--- src/rtl/lockpick_pkg.sv ---
// lockpick_pkg: screen codes, keycodes, geometry constants and pick-step helpers
package lockpick_pkg;
  typedef enum logic [2:0] {
    SCR_TITLE  = 3'b000,
    SCR_LEVEL1 = 3'b001,
    SCR_LEVEL2 = 3'b010,
    SCR_FAIL   = 3'b100,
    SCR_WIN    = 3'b111
  } screen_t;
  localparam logic [7:0] KEY_W = 8'h1A;
  localparam logic [7:0] KEY_S = 8'h16;
  localparam logic [7:0] KEY_A = 8'h04;
  localparam logic [7:0] KEY_D = 8'h07;
  localparam logic [7:0] KEY_ENTER = 8'h28;
  localparam logic [7:0] KEY_ESC = 8'h29;
  localparam logic [9:0] PICK_START_X = 10'd320;
  localparam logic [9:0] PICK_START_Y = 10'd240;
  localparam logic [9:0] STEP = 10'd2;
  localparam logic [9:0] X_MAX = 10'd639;
  localparam logic [9:0] Y_MAX = 10'd479;
  localparam logic [9:0] TGT1_X = 10'd400;
  localparam logic [9:0] TGT1_Y = 10'd300;
  localparam logic [9:0] TGT2_X = 10'd150;
  localparam logic [9:0] TGT2_Y = 10'd100;
  localparam logic [10:0] TOL = 11'd8;
  localparam logic [5:0] HOLD_FRAMES = 6'd60;
  localparam logic [10:0] LEVEL_FRAMES = 11'd1800;
  function automatic logic [9:0] step_dn(input logic [9:0] v);
    return v < STEP ? 10'd0 : v - STEP;
  endfunction
  function automatic logic [9:0] step_up(input logic [9:0] v, input logic [9:0] lim);
    return v > lim - STEP ? lim : v + STEP;
  endfunction
  function automatic logic in_tol(input logic [9:0] v, input logic [9:0] c);
    logic [10:0] a, b;
    a = {1'b0, v};
    b = {1'b0, c};
    return (a > b ? a - b : b - a) <= TOL;
  endfunction
endpackage

--- src/rtl/rise_detect.sv ---
// rise_detect: registered previous sample, combinational rising-edge pulse
module rise_detect (
  input  logic clk,
  input  logic rst,
  input  logic d,
  output logic rise
);
  logic prev_q;
  always_ff @(posedge clk) begin
    if (rst) prev_q <= 1'b0;
    else prev_q <= d;
  end
  assign rise = d & ~prev_q;
endmodule

--- src/rtl/lockpick_game_ctrl.sv ---
// lockpick_game_ctrl: screen sequencer, pick movement, hold counter and level timer
module lockpick_game_ctrl
  import lockpick_pkg::*;
(
  input  logic        Clk,
  input  logic        Reset,
  input  logic        frame_clk,
  input  logic [7:0]  keycode,
  output logic [2:0]  currScreen,
  output logic [9:0]  PickX,
  output logic [9:0]  PickY,
  output logic [10:0] frames_left,
  output logic [5:0]  hold_cnt
);
  screen_t screen_q, screen_d;
  logic [9:0] x_q, x_d, y_q, y_d, mx, my;
  logic [10:0] frames_q, frames_d;
  logic [5:0] hold_q, hold_d, hold_nx;
  logic tick, enter, is_enter, esc, in_win;
  assign is_enter = keycode == KEY_ENTER;
  assign esc = keycode == KEY_ESC;
  rise_detect u_frame (.clk(Clk), .rst(Reset), .d(frame_clk), .rise(tick));
  rise_detect u_enter (.clk(Clk), .rst(Reset), .d(is_enter), .rise(enter));
  always_comb begin
    in_win = screen_q == SCR_LEVEL2 ? in_tol(x_q, TGT2_X) && in_tol(y_q, TGT2_Y)
                                    : in_tol(x_q, TGT1_X) && in_tol(y_q, TGT1_Y);
    hold_nx = in_win ? hold_q + 6'd1 : 6'd0;
    mx = keycode == KEY_A ? step_dn(x_q) : keycode == KEY_D ? step_up(x_q, X_MAX) : x_q;
    my = keycode == KEY_W ? step_dn(y_q) : keycode == KEY_S ? step_up(y_q, Y_MAX) : y_q;
    screen_d = screen_q;
    x_d = x_q;
    y_d = y_q;
    frames_d = frames_q;
    hold_d = hold_q;
    case (screen_q)
      SCR_TITLE: if (enter) begin
        screen_d = SCR_LEVEL1;
        x_d = PICK_START_X;
        y_d = PICK_START_Y;
        frames_d = LEVEL_FRAMES;
        hold_d = 6'd0;
      end
      SCR_LEVEL1, SCR_LEVEL2: if (esc) begin
        screen_d = SCR_TITLE;
        x_d = PICK_START_X;
        y_d = PICK_START_Y;
        frames_d = 11'd0;
        hold_d = 6'd0;
      end else if (tick) begin
        x_d = mx;
        y_d = my;
        hold_d = hold_nx;
        frames_d = frames_q - 11'd1;
        // hold completion wins over a timeout landing on the same tick
        if (hold_nx == HOLD_FRAMES) begin
          hold_d = 6'd0;
          if (screen_q == SCR_LEVEL1) begin
            screen_d = SCR_LEVEL2;
            x_d = PICK_START_X;
            y_d = PICK_START_Y;
            frames_d = LEVEL_FRAMES;
          end else begin
            screen_d = SCR_WIN;
            frames_d = 11'd0;
          end
        end else if (frames_q == 11'd1) begin
          screen_d = SCR_FAIL;
        end
      end
      SCR_WIN, SCR_FAIL: if (enter) begin
        screen_d = SCR_TITLE;
        x_d = PICK_START_X;
        y_d = PICK_START_Y;
        frames_d = 11'd0;
        hold_d = 6'd0;
      end
      default: begin
        screen_d = SCR_TITLE;
        x_d = PICK_START_X;
        y_d = PICK_START_Y;
        frames_d = 11'd0;
        hold_d = 6'd0;
      end
    endcase
  end
  always_ff @(posedge Clk) begin
    if (Reset) begin
      screen_q <= SCR_TITLE;
      x_q <= PICK_START_X;
      y_q <= PICK_START_Y;
      frames_q <= 11'd0;
      hold_q <= 6'd0;
    end else begin
      screen_q <= screen_d;
      x_q <= x_d;
      y_q <= y_d;
      frames_q <= frames_d;
      hold_q <= hold_d;
    end
  end
  assign currScreen = screen_q;
  assign PickX = x_q;
  assign PickY = y_q;
  assign frames_left = frames_q;
  assign hold_cnt = hold_q;
endmodule

--- config.mk ---
export PLATFORM = asap7
export DESIGN_NAME = lockpick_game_ctrl
export DESIGN_NICKNAME = d
export VERILOG_FILES = /design/src/rtl/lockpick_pkg.sv /design/src/rtl/rise_detect.sv /design/src/rtl/lockpick_game_ctrl.sv
export SDC_FILE = /design/constraint.sdc
export NUM_CORES = 1
export LEC_CHECK = 0
export ABC_AREA = 1
export BUFFER_PORTS_ARGS = -buffer_cell BUFx2_ASAP7_75t_R
export CAP_MARGIN = 20
export CORE_ASPECT_RATIO = 1.4
export CORE_MARGIN = 0.5
export CORE_UTILIZATION = 57
export CORNER = TC
export CTS_BUF_LIST = BUFx8_ASAP7_75t_R
export CTS_CLUSTER_SIZE = 28
export DETAILED_ROUTE_END_ITERATION = 10
export PLACE_DENSITY = 0.78
export REMOVE_ABC_BUFFERS = 1
export SETUP_SLACK_MARGIN = 40.0
export SLEW_MARGIN = 20
export SYNTH_ARGS = -nofsm -noshare
export SYNTH_HDL_FRONTEND = slang
export SYNTH_SLANG_ARGS = --single-unit
--- constraint.sdc ---
# times in ps, capacitances in fF
create_clock -name Clk -period 751 [get_ports Clk]
set_input_delay 37.55 -clock Clk [delete_from_list [all_inputs] [get_ports Clk]]
set_output_delay 37.55 -clock Clk [all_outputs]
set_load 1 [all_outputs]
==> reports/results.tsv, run 1 <==
stage	metric	value	unit
placed_design	dp_hpwl	1.357	mm
hold_path	worstHoldPathType	in -> reg	
synthesis	yosysUniqueCellTypes	39	
cts	cts_setup_buffers	0	
global_routing	track_usage	12.98	%
critical_path	r2r-end	currScreen[2]	
routing	firstDrtPassIters	3	
synthesis	synth-seq-cells	42	
cts	cts-hold-fix-buffers	0	
placed_design	io_buffers	50	
critical_path	worst_setup_path_end_kind	register	
cts	htreeDepth	2	
status	status	finished clean	
global_routing	overflow	0	
routing	vias	6077	
final_layout	drive_gt1_share	25.13	%
hold_path	hold_path_depth	2	
die	ios	51	
global_routing	grt_max_degree	29	
routing	drc	0	
hold_path	min_to	u_frame.prev_q	
cts	clk_pin_slew	18	ps
synthesis	syn_avg_cell_area	0.1057	µm²
routing	wl_per_cell	1.927	µm
routing	wl	1.665	mm
pwr	total_power	0.2720	mW
cts	clk_latency	50	ps
critical_path	cp-startpoint	currScreen[0]	
cts	cts-resized-gates	0	
die	dieArea	160.7	µm²
cts	cts_max_path_buffers	2	
global_routing	grt_pass1_vias	5910	
sta	worst_pin_slew	154.4	ps
die	core	131.9	µm²
sta	finalHoldViolCount	0	
cts	clock-root-buffer	BUFx8	
routing	first_iter_violations	95	
final_layout	nFillCells	777	
critical_path	worst_setup_path_start_kind	register	
die	start_util	58.78	%
final_layout	num_antenna_cells	0	
sta	fin_setup_tns	0	ps
final_layout	fin_nets	774	
synthesis	yosysSeqAreaShare	15.79	%
cts	cts-buffers-inserted	5	
sta	layout_min_cycle_time	551.7	ps
final_layout	area_delta_synth_final	6.691	%
critical_path	regToRegSetupSlack	199	ps
run	drv_cap	0	
routing	antenna_left	0	
cts	clock-sinks	42	
sta	slew_violations	0	
synthesis	synthCells	734	
cts	cts_tree	done	
sta	relSlewSlack	51.74	%
global_routing	grt_pass1_wl	2.701	mm
critical_path	crit_fanout	28	
critical_path	required	790	ps
die	die_w	10.86	µm
die	dieHeight	14.80	µm
sta	fmax	1813	MHz
routing	vias_per_cell	7.034	
placed_design	gp_congestion	0.5635	
critical_path	ff2ff_path_depth	15	
synthesis	synth_area	77.57	µm²
critical_path	critical_path_class	reg -> reg	
sta	fin_worst_skew	3.124	ps
sta	setup-violations-final	0	
hold_path	hp-start	frame_clk	
critical_path	critPathArrivalTime	590	ps
pwr	ir_worst_vdd	0.001322	V
synthesis	synth_warnings	1	
die	core.rowCount	50	
pwr	power_density	3287	nW/µm²
critical_path	reg2reg_from	currScreen[0]	
sta	fin_crit_sh	73.46	%
pwr	leakage	86.90	nW
sta	rsz0062_at_grt	no	
-- logic make-up (layout without fill, tap and decap cells) --
logic type	after synthesis	count (layout)	synth area share, %
and+or+nand+nor	327	327	40.39
DFF	42	42	15.79
buffers and inverters	142	172	10.26
xor gates and xnor gates	30	30	6.222
AOI/OAI and AO/OA	193	193	27.33
-- through the flow --
step           setup slack [ps]  utilization (%)  hold WS (ps)  instances  cell area [µm²]
2_1_floorplan             202.2                -         32.26        705            74.93
3_3_place_gp              214.8            61.87         64.95        856            81.63
3_5_place_dp              199.9            61.87         64.97        856            81.63
4_1_cts                   202.9            62.72         10.77        864            82.76
5_1_grt                   178.2            62.72         10.34        864            82.76
6_report                  199.3            62.72         11.58        864            82.76
-- registers in the layout, indices dropped and copies added (netlist names) --
name            flops
frames_left        11
PickY              10
hold_cnt            6
u_enter.prev_q      1
PickX              10
u_frame.prev_q      1
currScreen          3
-- cell type report --
class                      count  area, µm²  area share [%]
inverter                     113      5.322           6.431
clock buffer                   5     0.8748           1.057
clock inverter                 3     0.2479          0.2995
sequential                    42      12.25           14.80
tap                          100      2.916           3.524
multi-input combinational    550      57.36           69.31
timing repair buffer          51      3.791           4.581
-- how the worst max path moves through the flow --
| stage | cells after the start | end | slack [ps] |
|---|---|---|---|
| 4_1_cts | 15 | currScreen[2] | 203 |
| 2_1_floorplan | 14 | currScreen[0] | 202 |
| 3_3_place_gp | 15 | currScreen[2] | 215 |
| 6_report | 15 | currScreen[2] | 199 |
| 5_1_grt | 15 | currScreen[0] | 178 |
| 3_5_place_dp | 15 | currScreen[2] | 200 |
-- cells in the final DEF, fill, tap and decap left out --
master and instances:
INVx2 10, BUFx6f 1, AND5x1 1, AO221x1 1, INVx8 1, OR2x2 4
NAND2x1 103, BUFx8 5, AO32x1 1, OA211x2 3, INVx3 2, NOR3x1 9
AOI21x1 54, INVx1 99, NAND3x1 16, OAI22x1 2, INVx5 1, AND4x1 4
XOR2x1 1, AO21x1 45, AND3x1 33, INVx4 3, AND2x2 40, AND2x4 1
OR4x1 2, OR3x1 14, BUFx2 50, OR5x1 3, AO22x1 3, NAND2x2 7
DFFHQNx1 42, XOR2x2 29, NOR2x2 4, OAI21x1 45, NOR2x1 86, AOI22x1 5
OA21x2 31, AOI211x1 3
-- synthesized netlist by cell type --
library cell,n,area share [%]
INVx3,2,0.19
NOR3x1,9,1.9
INVx2,9,0.68
NOR2x2,4,0.75
AND4x1,4,0.53
INVx8,1,0.19
OR4x1,2,0.26
XOR2x1,1,0.23
BUFx3,6,0.68
AOI21x1,54,8.1
AND2x2,40,4.5
OR2x2,4,0.45
AND2x4,1,0.19
NAND2x2,7,1.3
AO22x1,3,0.51
NAND3x1,16,3.3
INVx1,99,5.6
BUFx4f,6,0.90
AO32x1,1,0.15
INVx4,2,0.23
AO21x1,45,5.1
AOI211x1,3,0.68
OAI22x1,2,0.38
BUFx4,1,0.13
AND5x1,1,0.15
DFFHQNx1,42,16
OR5x1,3,0.45
AOI22x1,5,0.94
OA21x2,31,4.1
XOR2x2,29,6.0
BUFx2,14,1.3
OA211x2,3,0.45
OAI21x1,45,6.8
NOR2x1,86,9.7
AO221x1,1,0.19
NAND2x1,103,12
OR3x1,14,1.6
AND3x1,33,3.7
BUFx6f,2,0.38
-- power by group --
| part | switching, mW | total (mW) | internal, mW |
|---|---|---|---|
| Clock | 0.0255 | 0.0501 | 0.0246 |
| Sequential | 0.0103 | 0.0883 | 0.0779 |
| Combinational | 0.0791 | 0.134 | 0.0545 |
| Total | 0.115 | 0.272 | 0.157 |
-- routing by layer --
layer	wire [µm]	GRT usage (%)	share of wire [%]	up-vias
M1	-	-	-	2424
M6	0	0	0	0
M7	0	0	0	-
M5	34	2.784	2.0	0
M2	542	25.64	33	3285
M4	127	1.477	7.6	36
M3	960	31.71	58	332
-- critical path: stages, from the launching register on --
cell and delay, ps:
DFFHQNx1 55, INVx2 22, NOR2x1 20, NAND2x1 30, INVx1 22, NOR2x1 34
NOR2x1 28, INVx1 19, AOI21x1 16, NOR2x2 61, INVx1 95, BUFx6f 53
NOR2x1 21, INVx1 20, AND3x1 23, NOR2x1 10
No activity file was read; power rests on OpenSTA's default activity.
==> inputs of run 2 (changes only) <==
==> constraint.sdc (replaced) <==
# times in ps, capacitances in fF
create_clock -name Clk -period 525 [get_ports Clk]
set_input_delay 26.25 -clock Clk [delete_from_list [all_inputs] [get_ports Clk]]
set_output_delay 26.25 -clock Clk [all_outputs]
set_load 1 [all_outputs]
==> reports/results.tsv, run 2 (synthesis results as in run 1) <==
stage	metric	value	unit	change
final_layout	final_cell_mix	103 x NAND2x1, 99 x INVx1, 86 x NOR2x1		
die	dieHeight	14.80	µm	unchanged
global_routing	track_usage	13.03	%	+0.046 points
global_routing	grt_pass1_vias	5961		+0.86%
placed_design	post-place-ws	47.06	ps	-152.9 ps
final_layout	area_delta_synth_final	9.172	%	
run	drv_cap	0		unchanged
placed_design	gp_congestion	0.5956		+5.7%
cts	clk_pin_slew	18	ps	about the same
die	start_util	58.78	%	unchanged
pwr	ir_worst_vdd	0.002035	V	+54%
routing	antenna_left	0		unchanged
final_layout	layout_commonest_cell	NAND2x1		
die	die_w	10.86	µm	unchanged
routing	drc	0		unchanged
final_layout	num_antenna_cells	0		unchanged
critical_path	r2r-end	PickY[2]		
final_layout	fin_cells	884		+2.3%
global_routing	grt_max_degree	28		-3.4%
critical_path	crit_end	PickY[2]		
critical_path	worst_setup_path_end_kind	register		
placed_design	io_buffers	50		unchanged
sta	fmax	2127	MHz	+17%
cts	clk_latency	50	ps	about the same
sta	layout_min_cycle_time	470.1	ps	-81.52 ps
sta	worst_pin_slew	141.6	ps	-12.86 ps
sta	fin_worst_skew	3.659	ps	+0.5348 ps
sta	hold_ws	16.24	ps	+4.658 ps
status	status	finished clean		
sta	worst_slack	54.87	ps	-144.5 ps
critical_path	regToRegSetupSlack	55	ps	-144 ps
cts	cts-buffers-inserted	5		unchanged
sta	relSlewSlack	55.76	%	+4.0 points
sta	fin_crit_sh	89.55	%	+16 points
hold_path	worstHoldPathType	in -> reg		
routing	wl_per_cell	1.900	µm	-1.4%
routing	first_iter_violations	130		+37%
final_layout	largest_register_ffs	11		unchanged
die	core.rowCount	50		unchanged
cts	clock-root-buffer	BUFx8		
routing	vias_per_cell	7.012		-0.30%
placed_design	place_inst	874		+2.1%
critical_path	worst_setup_path_start_kind	register		
critical_path	critPathArrivalTime	503	ps	-87 ps
sta	finalHoldViolCount	0		unchanged
cts	clock-sinks	42		unchanged
cts	htreeDepth	2		unchanged
critical_path	cp-startpoint	PickX[6]		
critical_path	ff2ff_path_depth	16		+1
final_layout	post-route-util	64.18	%	+1.5 points
routing	vias	6199		+2.0%
critical_path	crit_fanout	7		-75%
final_layout	fin_nets	794		+2.6%
routing	firstDrtPassIters	4		+1
global_routing	overflow	0		unchanged
sta	slew_violations	0		unchanged
die	core	131.9	µm²	unchanged
pwr	power_density	4658	nW/µm²	+42%
sta	fin_setup_tns	0	ps	unchanged
placed_design	dp_hpwl	1.385	mm	+2.1%
cts	cts_tree	done		
critical_path	critical_path_class	reg -> reg		
pwr	leakage	91.18	nW	+4.9%
die	dieArea	160.7	µm²	unchanged
critical_path	required	558	ps	-232 ps
die	ios	51		unchanged
final_layout	drive_gt1_share	27.93	%	+2.8 points
routing	wl	1.680	mm	+0.90%
critical_path	reg2reg_from	PickX[6]		
global_routing	grt_pass1_wl	2.748	mm	+1.7%
cts	cts_max_path_buffers	2		unchanged
sta	setup-violations-final	0		unchanged
sta	rsz0062_at_grt	yes		
-- run 2: metal layers --
| layer | global-route usage, % | routed length [µm] |
|---|---|---|
| M2 | 26.66 | 566 |
| M3 | 31.35 | 959 |
| M4 | 1.009 | 116 |
| M5 | 2.888 | 38 |
| M6 | 0 | 0 |
| M7 | 0 | 0 |
-- run 2: how the worst min path moves through the flow --
stage | slack [ps] | endpoint | start | cells past startpoint
floorplan | 21 | PickX[0] | Reset | 1
global placement | 53 | u_frame.prev_q | frame_clk | 2
detailed placement | 53 | u_frame.prev_q | frame_clk | 2
CTS | 16 | u_frame.prev_q | frame_clk | 3
global route | 16 | u_frame.prev_q | frame_clk | 3
finish | 16 | u_frame.prev_q | frame_clk | 3
-- run 2: area by class of cell --
| cell class | count | area [µm²] |
|---|---|---|
| multi-input combinational | 551 | 57.50 |
| inverter | 113 | 5.322 |
| clock inverter | 3 | 0.2479 |
| fill | 742 | 47.27 |
| tap | 100 | 2.916 |
| clock buffer | 5 | 0.8748 |
| sequential | 42 | 12.35 |
| timing repair buffer | 70 | 5.468 |
-- run 2: report_power, final --
group	switching (mW)	leakage, nW	internal [mW]	total [mW]
clock	0.0371	1.48	0.0352	0.0723
combinational	0.119	80.2	0.0819	0.201
sequential	0.00924	9.55	0.112	0.121
total	0.166	91.2	0.229	0.394
-- run 2: worst max-delay path, stage by stage, from the launching register on --
cell and delay [ps]:
DFFHQNx2 82, NAND2x2 26, NOR2x1 28, INVx2 14, OAI21x1 16, OAI21x1 30, NOR2x1 18, OR3x1 36
INVx1 17, NOR2x1 15, NAND3x1 24, AOI21x1 25, AOI21x1 27, NAND2x2 26, NAND2x2 33, NAND2x1 16
AOI21x1 13
-- run 2: timing repair --
item / CTS / global route
gates resized for setup: 0 / 9
endpoints found under the hold margin: 1 / 0
hold buffers: 1 / 0
setup endpoints to repair: 0 / 17
setup buffers: 0 / 0
-- run 2: per-stage QoR --
step	area, µm²	power [mW]
2_1_floorplan	74.93	0.2887
3_3_place_gp	83.21	0.3219
3_5_place_dp	83.21	0.3240
4_1_cts	84.40	0.3933
5_1_grt	84.68	0.4074
6_report	84.68	0.3944
==> inputs of run 3 (changes only) <==
==> constraint.sdc (replaced) <==
# times in ps, capacitances in fF
create_clock -name Clk -period 525 [get_ports Clk]
set_input_delay 78.75 -clock Clk [delete_from_list [all_inputs] [get_ports Clk]]
set_output_delay 78.75 -clock Clk [all_outputs]
set_load 1 [all_outputs]
==> reports/results.tsv, run 3 (synthesis results as in run 1) <==
stage	metric	value	unit	change
cts	clk_latency	50	ps	about the same
cts	cts_tree	done		
routing	wl_per_cell	1.921	µm	+1.1%
sta	fin_crit_sh	88.83	%	-0.72 points
die	die_w	10.86	µm	unchanged
cts	clk_pin_slew	18	ps	about the same
die	ios	51		unchanged
placed_design	dp_hpwl	1.407	mm	+1.6%
sta	fin_worst_skew	3.012	ps	-0.6468 ps
final_layout	num_antenna_cells	0		unchanged
pwr	leakage	92.98	nW	+2.0%
critical_path	worst_setup_path_end_kind	register		
status	status	finished clean		
die	start_util	58.78	%	unchanged
sta	fmax	2144	MHz	+0.81%
sta	slew_violations	0		unchanged
routing	antenna_left	0		unchanged
sta	worst_pin_slew	140.2	ps	-1.405 ps
hold_path	hold_path_depth	2		-1
cts	cts-buffers-inserted	5		unchanged
global_routing	track_usage	13.22	%	+0.19 points
final_layout	layout_commonest_cell	NAND2x1		
placed_design	gp_congestion	0.5943		-0.22%
critical_path	ff2ff_path_depth	15		-1
critical_path	critPathTopFamily	simple AND/OR/NAND/NOR gates		
placed_design	post-place-ws	46.29	ps	-0.7660 ps
sta	relSlewSlack	56.20	%	+0.44 points
final_layout	largest_register_ffs	11		unchanged
critical_path	critical_path_class	reg -> reg		
pwr	power_density	4675	nW/µm²	+0.37%
global_routing	grt_max_degree	28		unchanged
critical_path	critPathArrivalTime	500	ps	-3 ps
critical_path	required	558	ps	about the same
final_layout	final_cell_mix	103 x NAND2x1, 99 x INVx1, 86 x NOR2x1		
critical_path	crit_path_cell_trace	NAND2x1 > AOI21x1 > OAI21x1 > NAND2x1 > AND2x2 > OR2x2 > OAI21x1 > NOR3x1 > NAND2x1 > AOI21x1 > AOI21x1 > NAND2x2 > NAND2x2 > NAND2x1 > AOI21x1		
cts	clock-root-buffer	BUFx8		
routing	wl	1.710	mm	+1.8%
sta	hold_ws	51.20	ps	+34.96 ps
final_layout	area_delta_synth_final	10.04	%	
critical_path	slowest_delay	75	ps	-7 ps
routing	vias_per_cell	7.006		about the same
run	drv_cap	0		unchanged
placed_design	placed_cell_area	83.41	µm²	+0.25%
placed_design	place_inst	875		+0.11%
final_layout	post-route-util	64.69	%	+0.51 points
sta	layout_min_cycle_time	466.4	ps	-3.768 ps
pwr	total_power	0.3990	mW	+1.2%
die	dieHeight	14.80	µm	unchanged
pwr	ir_worst_vdd	0.001900	V	-6.6%
critical_path	worst_setup_path_start_kind	register		
die	dieArea	160.7	µm²	unchanged
final_layout	design_area	85.35	µm²	+0.79%
routing	drc	0		unchanged
critical_path	critPathSlowestCell	DFFHQNx1		
routing	vias	6235		+0.58%
cts	clock-sinks	42		unchanged
global_routing	grt_pass1_wl	2.765	mm	+0.62%
hold_path	worstHoldPathType	in -> reg		
placed_design	io_buffers	50		unchanged
cts	htreeDepth	2		unchanged
sta	fin_setup_tns	0	ps	unchanged
critical_path	crit_fanout	7		unchanged
final_layout	fin_cells	890		+0.68%
final_layout	fin_nets	800		+0.76%
die	core	131.9	µm²	unchanged
die	core.rowCount	50		unchanged
cts	cts_max_path_buffers	2		unchanged
global_routing	grt_pass1_vias	5911		-0.84%
sta	setup-violations-final	0		unchanged
final_layout	nFillCells	734		-1.1%
critical_path	crit_buf_inv	0		-2
sta	worst_slack	58.64	ps	+3.768 ps
sta	rsz0062_at_grt	yes		
critical_path	crit_cells	15		-1
routing	first_iter_violations	81		-38%
global_routing	overflow	0		unchanged
routing	firstDrtPassIters	4		unchanged
sta	finalHoldViolCount	0		unchanged
final_layout	drive_gt1_share	28.35	%	+0.42 points
run 3: cell types whose count changed in the layout (fill, tap and decap cells not counted):
cell / previous run / this run
BUFx2: 51 / 50
BUFx3: 17 / 22
BUFx4f: 1 / 0
BUFx6f: 1 / 4
DFFHQNx1: 35 / 36
DFFHQNx2: 7 / 6
INVx2: 10 / 9
INVx3: 2 / 4
INVx4: 3 / 2
run 3: final timing paths:
| check | from | end | slack [ps] |
|---|---|---|---|
| min | frame_clk | u_frame.prev_q | 51 |
| max | PickY[1] | PickY[3] | 59 |
| min reg2reg | frames_left[9] | frames_left[9] | 69 |
| max reg2reg | PickY[1] | PickY[3] | 59 |
run 3: power breakdown:
part / internal (mW) / total (mW) / leakage (nW) / switching (mW)
Combinational: 0.0843 / 0.206 / 82.0 / 0.122
Clock: 0.0353 / 0.0728 / 1.48 / 0.0375
Sequential: 0.112 / 0.120 / 9.49 / 0.00867
Total: 0.231 / 0.399 / 93.0 / 0.168
run 3: cell type report:
type                       count  area [µm²]  share of cell area (%)
multi-input combinational    551       57.50                   67.37
clock inverter                 3      0.2479                  0.2904
tap                          100       2.916                   3.416
clock buffer                   5      0.8748                   1.025
sequential                    42       12.33                   14.45
inverter                     113       5.322                   6.235
timing repair buffer          76       6.153                   7.209
run 3: per-layer routing:
metal | GRT usage [%] | vias to the layer above | wire, µm
M5 | 2.758 | 0 | 39
M7 | 0 | - | 0
M2 | 26.89 | 3347 | 571
M1 | - | 2477 | -
M6 | 0 | 0 | 0
M3 | 31.87 | 363 | 982
M4 | 1.256 | 48 | 115
run 3: timing repair:
action / 4_1_cts / 5_1_grt
pin swaps: 0 / 1
setup buffers: 0 / 6
setup endpoints to repair: 1 / 14
resized for setup: 1 / 6
hold buffers: 0 / 0
endpoints found under the hold margin: 0 / 0
gates cloned: 0 / 1
